==> src/rtl/tt_trng_ctrl.sv <==
// rtl/tt_trng_ctrl.sv - ring-oscillator TRNG controller: warm-up, 4-bit key collection, repetition health test
`timescale 1ns/1ps

module tt_trng_ctrl #(
    parameter int WARMUP_CYC = 32,
    parameter int REP_LIMIT  = 8
) (
    input  logic       clk,
    input  logic       rst,
    input  logic       start,
    input  logic       raw_bit,
    input  logic       key_ready,
    input  logic       fault_clr,
    output logic       ring_en,
    output logic       key_valid,
    output logic [3:0] key_data,
    output logic       busy,
    output logic       health_fail,
    output logic [7:0] key_count
);

    typedef enum logic [2:0] {
        S_IDLE,
        S_WARMUP,
        S_COLLECT,
        S_PRESENT,
        S_FAULT
    } state_t;

    localparam logic [7:0] WARM_LAST = 8'(WARMUP_CYC - 1);
    localparam logic [3:0] REP_MAX   = 4'(REP_LIMIT);

    state_t     state;
    state_t     state_nx;
    logic [7:0] warm_cnt;
    logic [7:0] warm_cnt_nx;
    logic [1:0] bit_cnt;
    logic [1:0] bit_cnt_nx;
    logic [3:0] shift_reg;
    logic [3:0] shift_nx;
    logic [3:0] sampled_key;
    logic       last_bit;
    logic       last_bit_nx;
    logic [3:0] run_len;
    logic [3:0] run_len_nx;
    logic [3:0] run_sample;
    logic [3:0] key_data_nx;
    logic [7:0] key_count_nx;
    logic       active_nx;

    // run_len of zero marks "no bit sampled yet", so the first sample starts a run of one
    always_comb begin
        run_sample  = 4'd1;
        sampled_key = {shift_reg[2:0], raw_bit};
        if ((run_len != 4'd0) && (raw_bit == last_bit)) begin
            run_sample = run_len + 4'd1;
        end
    end

    always_comb begin
        state_nx     = state;
        warm_cnt_nx  = warm_cnt;
        bit_cnt_nx   = bit_cnt;
        shift_nx     = shift_reg;
        last_bit_nx  = last_bit;
        run_len_nx   = run_len;
        key_data_nx  = key_data;
        key_count_nx = key_count;

        case (state)
            S_IDLE: begin
                if (start) begin
                    state_nx    = S_WARMUP;
                    warm_cnt_nx = 8'd0;
                    bit_cnt_nx  = 2'd0;
                    shift_nx    = 4'd0;
                    last_bit_nx = 1'b0;
                    run_len_nx  = 4'd0;
                end
            end

            S_WARMUP: begin
                if (!start) begin
                    state_nx    = S_IDLE;
                    warm_cnt_nx = 8'd0;
                end else if (warm_cnt == WARM_LAST) begin
                    state_nx    = S_COLLECT;
                    warm_cnt_nx = 8'd0;
                    bit_cnt_nx  = 2'd0;
                    shift_nx    = 4'd0;
                end else begin
                    warm_cnt_nx = warm_cnt + 8'd1;
                end
            end

            S_COLLECT: begin
                if (!start) begin
                    state_nx   = S_IDLE;
                    bit_cnt_nx = 2'd0;
                    shift_nx   = 4'd0;
                end else begin
                    shift_nx    = sampled_key;
                    last_bit_nx = raw_bit;
                    run_len_nx  = run_sample;
                    bit_cnt_nx  = bit_cnt + 2'd1;
                    // a tripped health test outranks a key completing on the same bit
                    if (run_sample >= REP_MAX) begin
                        state_nx   = S_FAULT;
                        bit_cnt_nx = 2'd0;
                        shift_nx   = 4'd0;
                    end else if (bit_cnt == 2'd3) begin
                        state_nx    = S_PRESENT;
                        key_data_nx = sampled_key;
                        bit_cnt_nx  = 2'd0;
                    end
                end
            end

            S_PRESENT: begin
                if (key_ready) begin
                    key_count_nx = key_count + 8'd1;
                    shift_nx     = 4'd0;
                    state_nx     = start ? S_COLLECT : S_IDLE;
                end
            end

            S_FAULT: begin
                if (fault_clr && !start) begin
                    state_nx = S_IDLE;
                end
            end

            default: begin
                state_nx = S_IDLE;
            end
        endcase
    end

    assign active_nx = (state_nx == S_WARMUP) || (state_nx == S_COLLECT) ||
                       (state_nx == S_PRESENT);

    // outputs are decoded from the next state so they change on the same edge as the state
    always_ff @(posedge clk or posedge rst) begin
        if (rst) begin
            state       <= S_IDLE;
            warm_cnt    <= 8'd0;
            bit_cnt     <= 2'd0;
            shift_reg   <= 4'd0;
            last_bit    <= 1'b0;
            run_len     <= 4'd0;
            key_data    <= 4'd0;
            key_count   <= 8'd0;
            ring_en     <= 1'b0;
            busy        <= 1'b0;
            key_valid   <= 1'b0;
            health_fail <= 1'b0;
        end else begin
            state       <= state_nx;
            warm_cnt    <= warm_cnt_nx;
            bit_cnt     <= bit_cnt_nx;
            shift_reg   <= shift_nx;
            last_bit    <= last_bit_nx;
            run_len     <= run_len_nx;
            key_data    <= key_data_nx;
            key_count   <= key_count_nx;
            ring_en     <= active_nx;
            busy        <= active_nx;
            key_valid   <= (state_nx == S_PRESENT);
            health_fail <= (state_nx == S_FAULT);
        end
    end

endmodule

==> config.mk <==
export PLATFORM = ihp-sg13g2
export DESIGN_NAME = tt_trng_ctrl
export DESIGN_NICKNAME = d
export VERILOG_FILES = /design/src/rtl/tt_trng_ctrl.sv
export SDC_FILE = /design/constraint.sdc
export NUM_CORES = 1
export LEC_CHECK = 0
export BUFFER_PORTS_ARGS = -buffer_cell sg13g2_buf_4
export CAP_MARGIN = 20
export CORE_MARGIN = 24
export CORE_UTILIZATION = 57
export CTS_CLUSTER_SIZE = 4
export DETAILED_ROUTE_END_ITERATION = 7
export GPL_TIMING_DRIVEN = 0
export PLACE_DENSITY = 0.81
export REMOVE_ABC_BUFFERS = 1
export SYNTH_ARGS = -nofsm -noshare
export SYNTH_HDL_FRONTEND = slang
export SYNTH_SLANG_ARGS = --single-unit
==> constraint.sdc <==
create_clock -name clk -period 1.32 [get_ports clk]
set_input_delay 0.198 -clock clk [delete_from_list [all_inputs] [get_ports clk]]
set_output_delay 0.198 -clock clk [all_outputs]
set_load 0.02 [all_outputs]
# After elaboration in Yosys (flattened, before gate mapping)
# Cells that the tools add are included.
op_classes:
  mux: 34
  eq_ne: 16
  bitwise: 1
  reduce_logical: 17
  n_addsub: 4
  n_lt_le_gt_ge: 1
op_table:
  columns: ["op", "count"]
  rows:
  - ["3-bit two-way mux", 13]
  - ["8-bit two-way mux", 3]
  - ["8-bit by 1-bit adder with 8-bit output, second input constant", 2]
  - ["8-bit one-hot mux with 2 select lines", 1]
  - ["3-bit one-hot mux with 5 select lines", 1]
  - ["2-bit two-way mux", 7]
  - ["3-bit by 2-bit equality test with 1-bit output, second input constant", 4]
  - ["4-bit two-way mux", 3]
  - ["3-bit one-hot mux with 4 select lines", 1]
  - ["2-bit inequality test, second input constant", 5]
  - ["8-bit by 5-bit equality test with 1-bit output, second input constant", 1]
  - ["4-bit one-hot mux with 2 select lines", 1]
  - ["4-bit AND reduction", 2]
  - ["4-bit nonzero test", 2]
  - ["3-bit by 1-bit equality test with 1-bit output, second input constant", 2]
  - ["3-bit equality test, second input constant", 2]
  - ["2-bit one-hot mux with 3 select lines", 1]
  - ["5-bit AND reduction", 1]
  - ["4-bit by 1-bit adder with 4-bit output, second input constant", 1]
  - ["4-bit greater-or-equal comparator, second input constant", 1]
  - ["2-bit AND reduction", 2]
  - ["2-bit nonzero test", 2]
  - ["3-bit logical NOT", 1]
  - ["3-bit AND reduction", 1]
  - ["10 further kinds", 13]
word_totals:
  output_inout_bits: 16
  ff_bits: 36
  wordCells: 84

# Longest topological paths before layout
# Gate-level depths: netlist of run 1.
depth:
  ltp_word: 10
  depth_mapped: 6
  mapped_depth_nobuf: 4

# Worst setup path after synthesis of run 1
# OpenSTA, ideal clock, no wires.
synth_path:
  path_kind: "reg2reg"
  start: "register, netlist name health_fail"
  end: "register key_data[0]"
  t_arrival_ns: 0.921
  path_buffers: 1
  stages_incl_launch_ff: 6
  slack_ns: 0.281
  synth_period_minus_slack_ns: 1.039
  path_cell_list: "dfrbpq_1 nand2b_2 nor2_2 nand4_1 buf_4 mux2_1"
synth_rtl:
  columns: ["element", "line_no", "text"]
  rows:
  - ["end signal, assigned", "164", "key_data <= key_data_nx;"]
  - ["end, declared", "16", "output logic [3:0] key_data,"]

==> results of run 1 <==
## stage by stage
step           hold WS, ns  std cells  setup slack, ns  util, %  area, µm²
6_report             0.164        227           0.0941     69.0       3690
5_1_grt              0.147        227          0.00808     69.0       3690
4_1_cts              0.153        223           0.0444     68.4       3650
3_5_place_dp         0.288        206          -0.0841     64.9       3470
3_3_place_gp         0.277        195           -0.182     63.4       3390
2_1_floorplan        0.277        174            0.138        -       3080
## layout by cell type, fill, tap and decap left out, types with 2 or more instances in the layout
cell	count
nand2_1	13
nand2b_1	2
a21oi_1	12
nand3_1	14
nand4_1	10
or2_2	2
mux2_1	4
xnor2_1	8
a22oi_1	4
and2_1	2
xor2_1	3
nand3b_1	2
o21ai_1	18
nor4_1	5
a21o_1	4
nor2b_1	2
buf_1	16
buf_4	31
dfrbpq_1	35
nor3_1	2
nor2_1	5
or2_1	3
and3_1	2
nand2b_2	2
nor2_2	2
inv_1	20
## power by group through the flow
stage          Combinational, mW  Clock [mW]  Sequential, mW
6_report                   0.533       0.513            1.77
4_1_cts                    0.521       0.524            1.77
2_1_floorplan              0.267           0            1.81
3_5_place_dp               0.516           0            1.79
5_1_grt                    0.583       0.565            1.79
3_3_place_gp               0.467           0            1.79
## layer usage
layer / wire (µm) / vias up
Metal2: 2950 / 712
Metal3: 2480 / 26
Metal4: 176 / 2
Metal5: 5 / -
Metal1: - / 747
## final timing paths
kind                                   start  slack (ns)      endpoint  cells past startpoint
worst max-delay path             health_fail        0.09   key_data[1]                      6
worst min-delay path                 raw_bit        0.16  shift_reg[0]                      3
worst max register to register   health_fail        0.09   key_data[1]                      6
worst min register to register  key_count[1]        0.30  key_count[1]                      1
max in group asynchronous                rst        0.44  key_count[7]                      5
min in group asynchronous                rst        0.31  key_count[3]                      3
## worst register-to-register path, stage delays in order, from the launching register on
cell	delay (ns)
dfrbpq_1	0.19
buf_1	0.14
nand2b_2	0.19
nor2_2	0.16
nand4_1	0.17
buf_4	0.13
mux2_1	0.13
## repair_timing
action,CTS,global route
gates cloned,0,0
setup endpoints to repair,5,12
gates resized for setup,0,2
pin swaps,1,2
setup buffers,3,4
endpoints found under the hold margin,0,0
## kinds of logic after synthesis
| group | share of synthesized area, % |
|---|---|
| AOI/OAI and AO/OA | 11.6 |
| and+or+nand+nor | 21.7 |
| xor gates and xnor gates | 5.05 |
| buffers and inverters | 5.11 |
| DFF | 54.3 |
| muxes | 2.30 |
## cell type report
cell class / count / area share [%]
flip-flops and latches: 35 / 46.5
multi-input cells: 124 / 34.9
clock inverters: 5 / 0.738
inverters: 15 / 2.21
repair buffers: 39 / 12.1
clock buffers: 9 / 3.54
==> flow_metrics.tcl, run 1 <==
set metrics [dict create \
    initial_utilization_pct 59.2 \
    synthesis.area_um2 3160 \
    n_tap_cell 0 \
    worst_pin_slew_ns 0.237 \
    final.period_utilization_pct 92.9 \
    clkPwrFrac_pct 18.2 \
    avgSynthCellArea_um2 17.5 \
    die_w_um 122 \
    metal2_usage_pct 13.8 \
    clkTransAtPathRegs_ns 0.04 \
    rsz0062_at_grt "no" \
    diodes 0 \
    multiInputGateArea_um2 1290 \
    wl_per_cell_um 24.7 \
    cts_tree "built" \
    critPathSlowestCell "dfrbpq_1" \
    drc 0 \
    max_stage_delay_ns 0.19 \
    synth_seq_cells 35 \
    holdCritPathClass "input port to flop" \
    drtPass1Iterations 4 \
    clockBufferDepth 2 \
    h-tree-depth 3 \
    period_needed_ns 1.23 \
    layout-drive-gt1-share_pct 17.6 \
    routed_via_density 6.55 \
    crit_type "flop to flop" \
    finalSetupViolations 0 \
    grt_usage_pct 5.27 \
    area_delta_synth_final_pct 16.6 \
    grt-ovfl-total 0 \
    p_switching_mw 0.679 \
    grt_max_degree 9 \
    finalMaxSlewViolations 0 \
    ys_top_cells_by_area "dfrbpq_1 (54%), o21ai_1 (5.2%), nand3_1 (4.0%), xnor2_1 (3.7%), nand4_1 (3.4%)" \
    switching_share_pct 24.1 \
    drv_fanout 0 \
    grt_pass1_wl_um 9120 \
    critPathCaptureType "flop" \
    path_buf_inv 2 \
    vias 1487 \
    synth_top_area_share_pct 54.3 \
    initialDrtViolationCount 140 \
    ys_top_cells_by_count "dfrbpq_1 (35), o21ai_1 (18), inv_1 (15), nand3_1 (14), nand2_1 (13)" \
    dpl.hpwl_um 4060 \
    rows 19 \
    synth_ff_type "dfrbpq_1" \
    seq_area_frac_synth_pct 54.3 \
    outcome "complete, no violations" \
    required_ns 1.42 \
    root_buffer "buf_4" \
    grtUsagemetal3_pct 7.98 \
    intPower_mw 2.14 \
    synthCells 181 \
    hold_viol_final 0 \
    cp_cell_sequence "buf_1 -> nand2b_2 -> nor2_2 -> nand4_1 -> buf_4 -> mux2_1" \
    top_usage_layer "Metal2" \
    largestRegisters "key_count: 8 flops, warm_cnt: 8 flops" \
    io_pins 22 \
    grtUsagemetal4_pct 0 \
    combPwrFrac_pct 18.9 \
    clock-sinks 35 \
    clock_latency_ns 0.22 \
    startpoint_type "flop" \
    antenna_found_initial 0 \
    power.leakage_nw 129 \
    final_nets 230 \
    io_buffers 21 \
    ir_worst_vdd_uv 4390 \
    routabilityCongestion 0.518 \
    p_per_area_nw_per_um2 764 \
    timing.slew.headroom_pct 90.5 \
    synth.most_common_cell "dfrbpq_1" \
    yosys.area.top_type "dfrbpq_1" \
    clock.fmax_mhz 816 \
    yosysWarnings 1 \
    finalWirelength_um 5610 \
    cts_hold_buf 0 \
    grt_pass1_vias 1447 \
    total_power_mw 2.82 \
    dieArea_um2 15000 \
    tns_ns 0 \
    die-height_um 122 \
    seq_area_um2 1710 \
    coreArea_um2 5340 \
    ant_nets 0 \
    fin_worst_skew_ns 0.00370 \
    p_seq_share_pct 62.9 \
    cp_max_fo 8 \
    cp_data_arrival_time_ns 1.33 \
    n_fill_cell 232 \
    path_delay_family "simple AND/OR/NAND/NOR gates" \
    ys_types 31 \
    drv_cap 0 \
    cts_made_buffers 9 \
]
(Power assumes the default switching activity.)
==> run 2, diff against run 1 <==
--- a/config.mk
+++ b/config.mk
@@ -8,11 +8,11 @@
 export BUFFER_PORTS_ARGS = -buffer_cell sg13g2_buf_4
 export CAP_MARGIN = 20
 export CORE_MARGIN = 24
-export CORE_UTILIZATION = 57
-export CTS_CLUSTER_SIZE = 4
+export CORE_UTILIZATION = 51
+export CTS_CLUSTER_SIZE = 5
 export DETAILED_ROUTE_END_ITERATION = 7
 export GPL_TIMING_DRIVEN = 0
-export PLACE_DENSITY = 0.81
+export PLACE_DENSITY = 0.76
 export REMOVE_ABC_BUFFERS = 1
 export SYNTH_ARGS = -nofsm -noshare
 export SYNTH_HDL_FRONTEND = slang
==> constraint.sdc (replaced) <==
create_clock -name clk -period 1.09 [get_ports clk]
set_input_delay 0.1635 -clock clk [delete_from_list [all_inputs] [get_ports clk]]
set_output_delay 0.1635 -clock clk [all_outputs]
set_load 0.02 [all_outputs]
==> run 2 against run 1 <==
Net effect:
- clock skew increased by 0.0021 ns
- via count did not move
- sequential cell count did not move
- design area increased by 3.6%
- wire length shrank 3.3%
- worst setup slack lost 0.060 ns
- total power is 25% higher
- combinational power rose by 38%
- cell count is 4.0% higher
- sequential share of layout area is 1.4 points lower
- register-to-register slack worse by 0.06 ns
- die area increased by 7.1%
- largest power group unchanged
- highest routed layer is now Metal4
==> flow_metrics.tcl, run 2 (synthesis gave the netlist of run 1 again) <==
set metrics [dict create \
    critPathCaptureType "flop" \
    grt_usage_pct 4.90 \
    rows 20 \
    grt_max_degree 9 \
    initialDrtViolationCount 69 \
    cp_cell_sequence "nand4_1 -> nand4_1 -> buf_2 -> nand4_1 -> buf_4 -> mux2_1" \
    clockBufferDepth 2 \
    required_ns 1.20 \
    drc 0 \
    cts_made_buffers 9 \
    final.period_utilization_pct 96.9 \
    timing.slew.headroom_pct 90.1 \
    critPathSlowestCell "dfrbpq_2" \
    final_cell_mix "buf_4 (31), dfrbpq_1 (30), inv_1 (20), buf_1 (20), o21ai_1 (18)" \
    fin_worst_skew_ns 0.00584 \
    clock_latency_ns 0.23 \
    routed_via_density 6.30 \
    startpoint_type "flop" \
    final_util_pct 64.2 \
    outcome "complete, no violations" \
    hold_viol_final 0 \
    ant_nets 0 \
    grt_pass1_vias 1381 \
    grt-ovfl-total 0 \
    clock.fmax_mhz 947 \
    grt_pass1_wl_um 8590 \
    post-route-cell-area_um2 3820 \
    worst_pin_slew_ns 0.247 \
    finalSetupViolations 0 \
    layout_commonest_cell "buf_4" \
    antenna_found_initial 0 \
    rsz0062_at_grt "yes" \
    routabilityCongestion 0.527 \
    root_buffer "buf_4" \
    h-tree-depth 3 \
    setup_ws_ns 0.0343 \
    cp.depth 6 \
    power.leakage_nw 156 \
    io_pins 22 \
    path_delay_family "simple AND/OR/NAND/NOR gates" \
    finalNonFillerCells 236 \
    die-height_um 127 \
    coreArea_um2 5950 \
    dieArea_um2 16100 \
    wl_per_cell_um 23.0 \
    final_nets 239 \
    cts_hold_buf 0 \
    drv_fanout 0 \
    total_power_mw 3.52 \
    cts_tree "built" \
    area_delta_synth_final_pct 20.8 \
    ir_worst_vdd_uv 4680 \
    dpl.hpwl_um 3950 \
    cp_data_arrival_time_ns 1.16 \
    reg2reg_depth 6 \
    clock-sinks 35 \
    finalWirelength_um 5420 \
    diodes 0 \
    cp_common_cell "nand4_1" \
    cp_max_fo 7 \
    holdWs_ns 0.119 \
    p_per_area_nw_per_um2 922 \
    layout-drive-gt1-share_pct 22.9 \
    tns_ns 0 \
    n_tap_cell 0 \
    die_w_um 127 \
    post_dp_cell_area_um2 3470 \
    holdCritPathClass "input port to flop" \
    crit_type "flop to flop" \
    drv_cap 0 \
    drtPass1Iterations 4 \
    initial_utilization_pct 53.1 \
    path_buf_inv 2 \
    placedCellCount 206 \
    post-place-ws_ns -0.304 \
    largestRegisters "key_count: 8 flops, warm_cnt: 8 flops" \
    finalMaxSlewViolations 0 \
    io_buffers 21 \
    max_stage_delay_ns 0.22 \
    period_needed_ns 1.06 \
    clkTransAtPathRegs_ns 0.04 \
    vias 1487 \
    holdPathStages 3 \
]
==> run 2: path summary, 6_finish.rpt <==
path	from	to	slack, ns
hold reg to reg	key_count[7]	key_count[7]	0.28
setup reg to reg	run_len[0]	key_data[3]	0.03
max in group asynchronous	rst	last_bit	0.50
min in group asynchronous	rst	run_len[0]	0.44
hold / removal	raw_bit	shift_reg[0]	0.12
setup / recovery	run_len[0]	key_data[3]	0.03
==> run 2: power breakdown <==
group	switching, mW	total, mW	internal (mW)
combinational	0.396	0.734	0.338
clock	0.302	0.618	0.316
sequential	0.148	2.17	2.02
total	0.847	3.52	2.67
==> run 2: routing by layer <==
| layer | GRT usage [%] | routed length [µm] | vias to the layer above |
|---|---|---|---|
| Metal5 | 0 | 0 | - |
| Metal4 | 0 | 128 | 0 |
| Metal3 | 7.28 | 2350 | 37 |
| Metal2 | 13.0 | 2940 | 679 |
| Metal1 | - | - | 771 |
==> run 2: area by class of cell <==
class / instances / area (µm²)
clock buffers: 9 / 131
clock inverters: 5 / 27.2
multi-input cells: 124 / 1310
inverters: 15 / 81.6
repair buffers: 48 / 548
flip-flops and latches: 35 / 1720
fillers: 298 / 2130
==> run 2: worst register-to-register path, stage delays in order, from the launching register on <==
cell	delay, ns
dfrbpq_2	0.22
nand4_1	0.14
nand4_1	0.09
buf_2	0.10
nand4_1	0.14
buf_4	0.12
mux2_1	0.13
==> run 2: repair_timing <==
action                                  in CTS  in global routing
pin swaps                                    5                  7
setup buffers                                9                  7
endpoints found under the setup margin      15                 24
resized for setup                            5                 15
==> run 3, diff against run 2 <==
==> constraint.sdc (replaced) <==
create_clock -name clk -period 0.95 [get_ports clk]
set_input_delay 0.1425 -clock clk [delete_from_list [all_inputs] [get_ports clk]]
set_output_delay 0.1425 -clock clk [all_outputs]
set_load 0.02 [all_outputs]
==> run 3 against run 2 <==
Net effect:
- critical path type unchanged
- critical path depth unchanged
- die area unchanged
- design area up 9.9%
- the run now ends with negative setup slack unresolved
- combinational power up 51%
- fmax up 3.2%
- cell count up 11%
- total power up 21%
- clock skew up 0.0018 ns
==> flow_metrics.tcl, run 3 (synthesis gave the netlist of run 1 again) <==
set metrics [dict create \
    ant_nets 0 \
    reg2reg_to "key_data[3]" \
    hold_viol_final 0 \
    grt_pass1_vias 1515 \
    drv_fanout 0 \
    clockBufferDepth 2 \
    wl_per_cell_um 24.3 \
    ir_worst_vdd_uv 6820 \
    grt_usage_pct 5.37 \
    io_pins 22 \
    coreArea_um2 5950 \
    min_to "shift_reg[0]" \
    initial_utilization_pct 53.1 \
    failed_checks "negative setup slack" \
    critPathCaptureType "flop" \
    cts_tree "built" \
    final_nets 266 \
    grt_pass1_wl_um 9450 \
    drc 0 \
    cp_max_fo 7 \
    grt_max_degree 9 \
    routed_via_density 6.24 \
    finalSetupViolations 15 \
    root_buffer "buf_4" \
    clock.fmax_mhz 978 \
    dpl.hpwl_um 3950 \
    finalNonFillerCells 263 \
    startpoint_type "flop" \
    h-tree-depth 3 \
    largestRegisters "key_count: 8 flops, warm_cnt: 8 flops" \
    cts_made_buffers 9 \
    routabilityCongestion 0.527 \
    rows 20 \
    timing.slew.headroom_pct 90.1 \
    die_w_um 127 \
    antenna_found_initial 0 \
    grt-ovfl-total 0 \
    worst_pin_slew_ns 0.247 \
    placedCellCount 206 \
    drtPass1Iterations 4 \
    cp_data_arrival_time_ns 1.13 \
    diodes 0 \
    r2r_slack_ns -0.07 \
    rsz0062_at_grt "yes" \
    initialDrtViolationCount 87 \
    layout_commonest_cell "buf_1" \
    reg2reg_depth 6 \
    n_fill_cell 272 \
    finalWirelength_um 6400 \
    drv_cap 0 \
    clock-sinks 35 \
    dieArea_um2 16100 \
    period_needed_ns 1.02 \
    io_buffers 21 \
    holdCritPathClass "input port to flop" \
    min_from "raw_bit" \
    reg2reg_from "state[0]" \
    finalMaxSlewViolations 0 \
    fin_worst_skew_ns 0.00763 \
    crit_type "flop to flop" \
    final_cell_mix "buf_1 (37), buf_4 (31), dfrbpq_1 (22), inv_1 (19), o21ai_1 (18)" \
    clock_latency_ns 0.22 \
    p_per_area_nw_per_um2 1020 \
    power.leakage_nw 140 \
    vias 1641 \
    final.period_utilization_pct 108 \
    final_util_pct 70.5 \
    area_delta_synth_final_pct 32.8 \
    layout-drive-gt1-share_pct 33.1 \
    setup_ws_ns -0.0728 \
    n_tap_cell 0 \
    outcome "finished with violations" \
    die-height_um 127 \
    required_ns 1.05 \
    clkTransAtPathRegs_ns 0.04 \
    holdPathStages 3 \
]
run 3: cell types whose count changed in the layout (fill, tap and decap cells not counted), moves of 5 or more:
cell / delta
buf_8: +5
dfrbpq_2: +8
buf_1: +17
buf_2: +5
dfrbpq_1: -8
run 3: how the worst max path moves through the flow:
stage	startpoint	end	slack, ns
global route	state[0]	key_data[2]	-0.13
finish	state[0]	key_data[3]	-0.07
detailed placement	state[0]	key_data[0]	-0.44
floorplan	health_fail	key_data[0]	-0.23
CTS	run_len[2]	key_data[3]	-0.03
global placement	raw_bit	key_data[0]	-0.51
run 3: timing repair:
action                     4_1_cts  5_1_grt
pin swaps                       15       24
setup endpoints to repair       32       27
hold buffers                     0        0
resized for setup               29       30
setup buffers                   25       21
run 3: per-stage QoR:
step           setup TNS [ns]  area, µm²  setup slack [ns]  hold WS [ns]  total power, mW
2_1_floorplan           -2.08       3080            -0.232         0.241             2.89
3_3_place_gp           -16.31       3390            -0.511         0.278             3.14
3_5_place_dp            -5.87       3470            -0.444         0.275             3.20
4_1_cts                -0.153       3930           -0.0336         0.101             4.09
5_1_grt                 -1.75       4200            -0.126        0.0903             4.47
6_report               -0.615       4200           -0.0728         0.104             4.27
run 3: report_power, final:
part	internal, mW	switching [mW]	total [mW]
Combinational	0.514	0.594	1.11
Clock	0.362	0.346	0.708
Sequential	2.32	0.130	2.45
Total	3.20	1.07	4.27
run 3: area by class of cell:
type	count	area [µm²]	area share, %
clock buffer	9	131	3.11
clock inverter	5	27.2	0.649
inverter	15	83.5	1.99
multi-input combinational	124	1380	32.9
sequential	35	1740	41.4
timing repair buffer	75	835	19.9
run 3: per-layer routing:
layer | wire (µm) | up-vias | track usage [%]
Metal1 | - | 823 | -
Metal3 | 2510 | 79 | 7.55
Metal5 | 34 | - | 0
Metal4 | 437 | 4 | 0.176
Metal2 | 3420 | 735 | 14.6
run 3: critical path: stages, from the launching register on:
cell	delay, ns
dfrbpq_2	0.20
buf_8	0.09
nand2b_2	0.14
nor2_2	0.08
nand4_1	0.14
buf_4	0.12
mux2_1	0.13
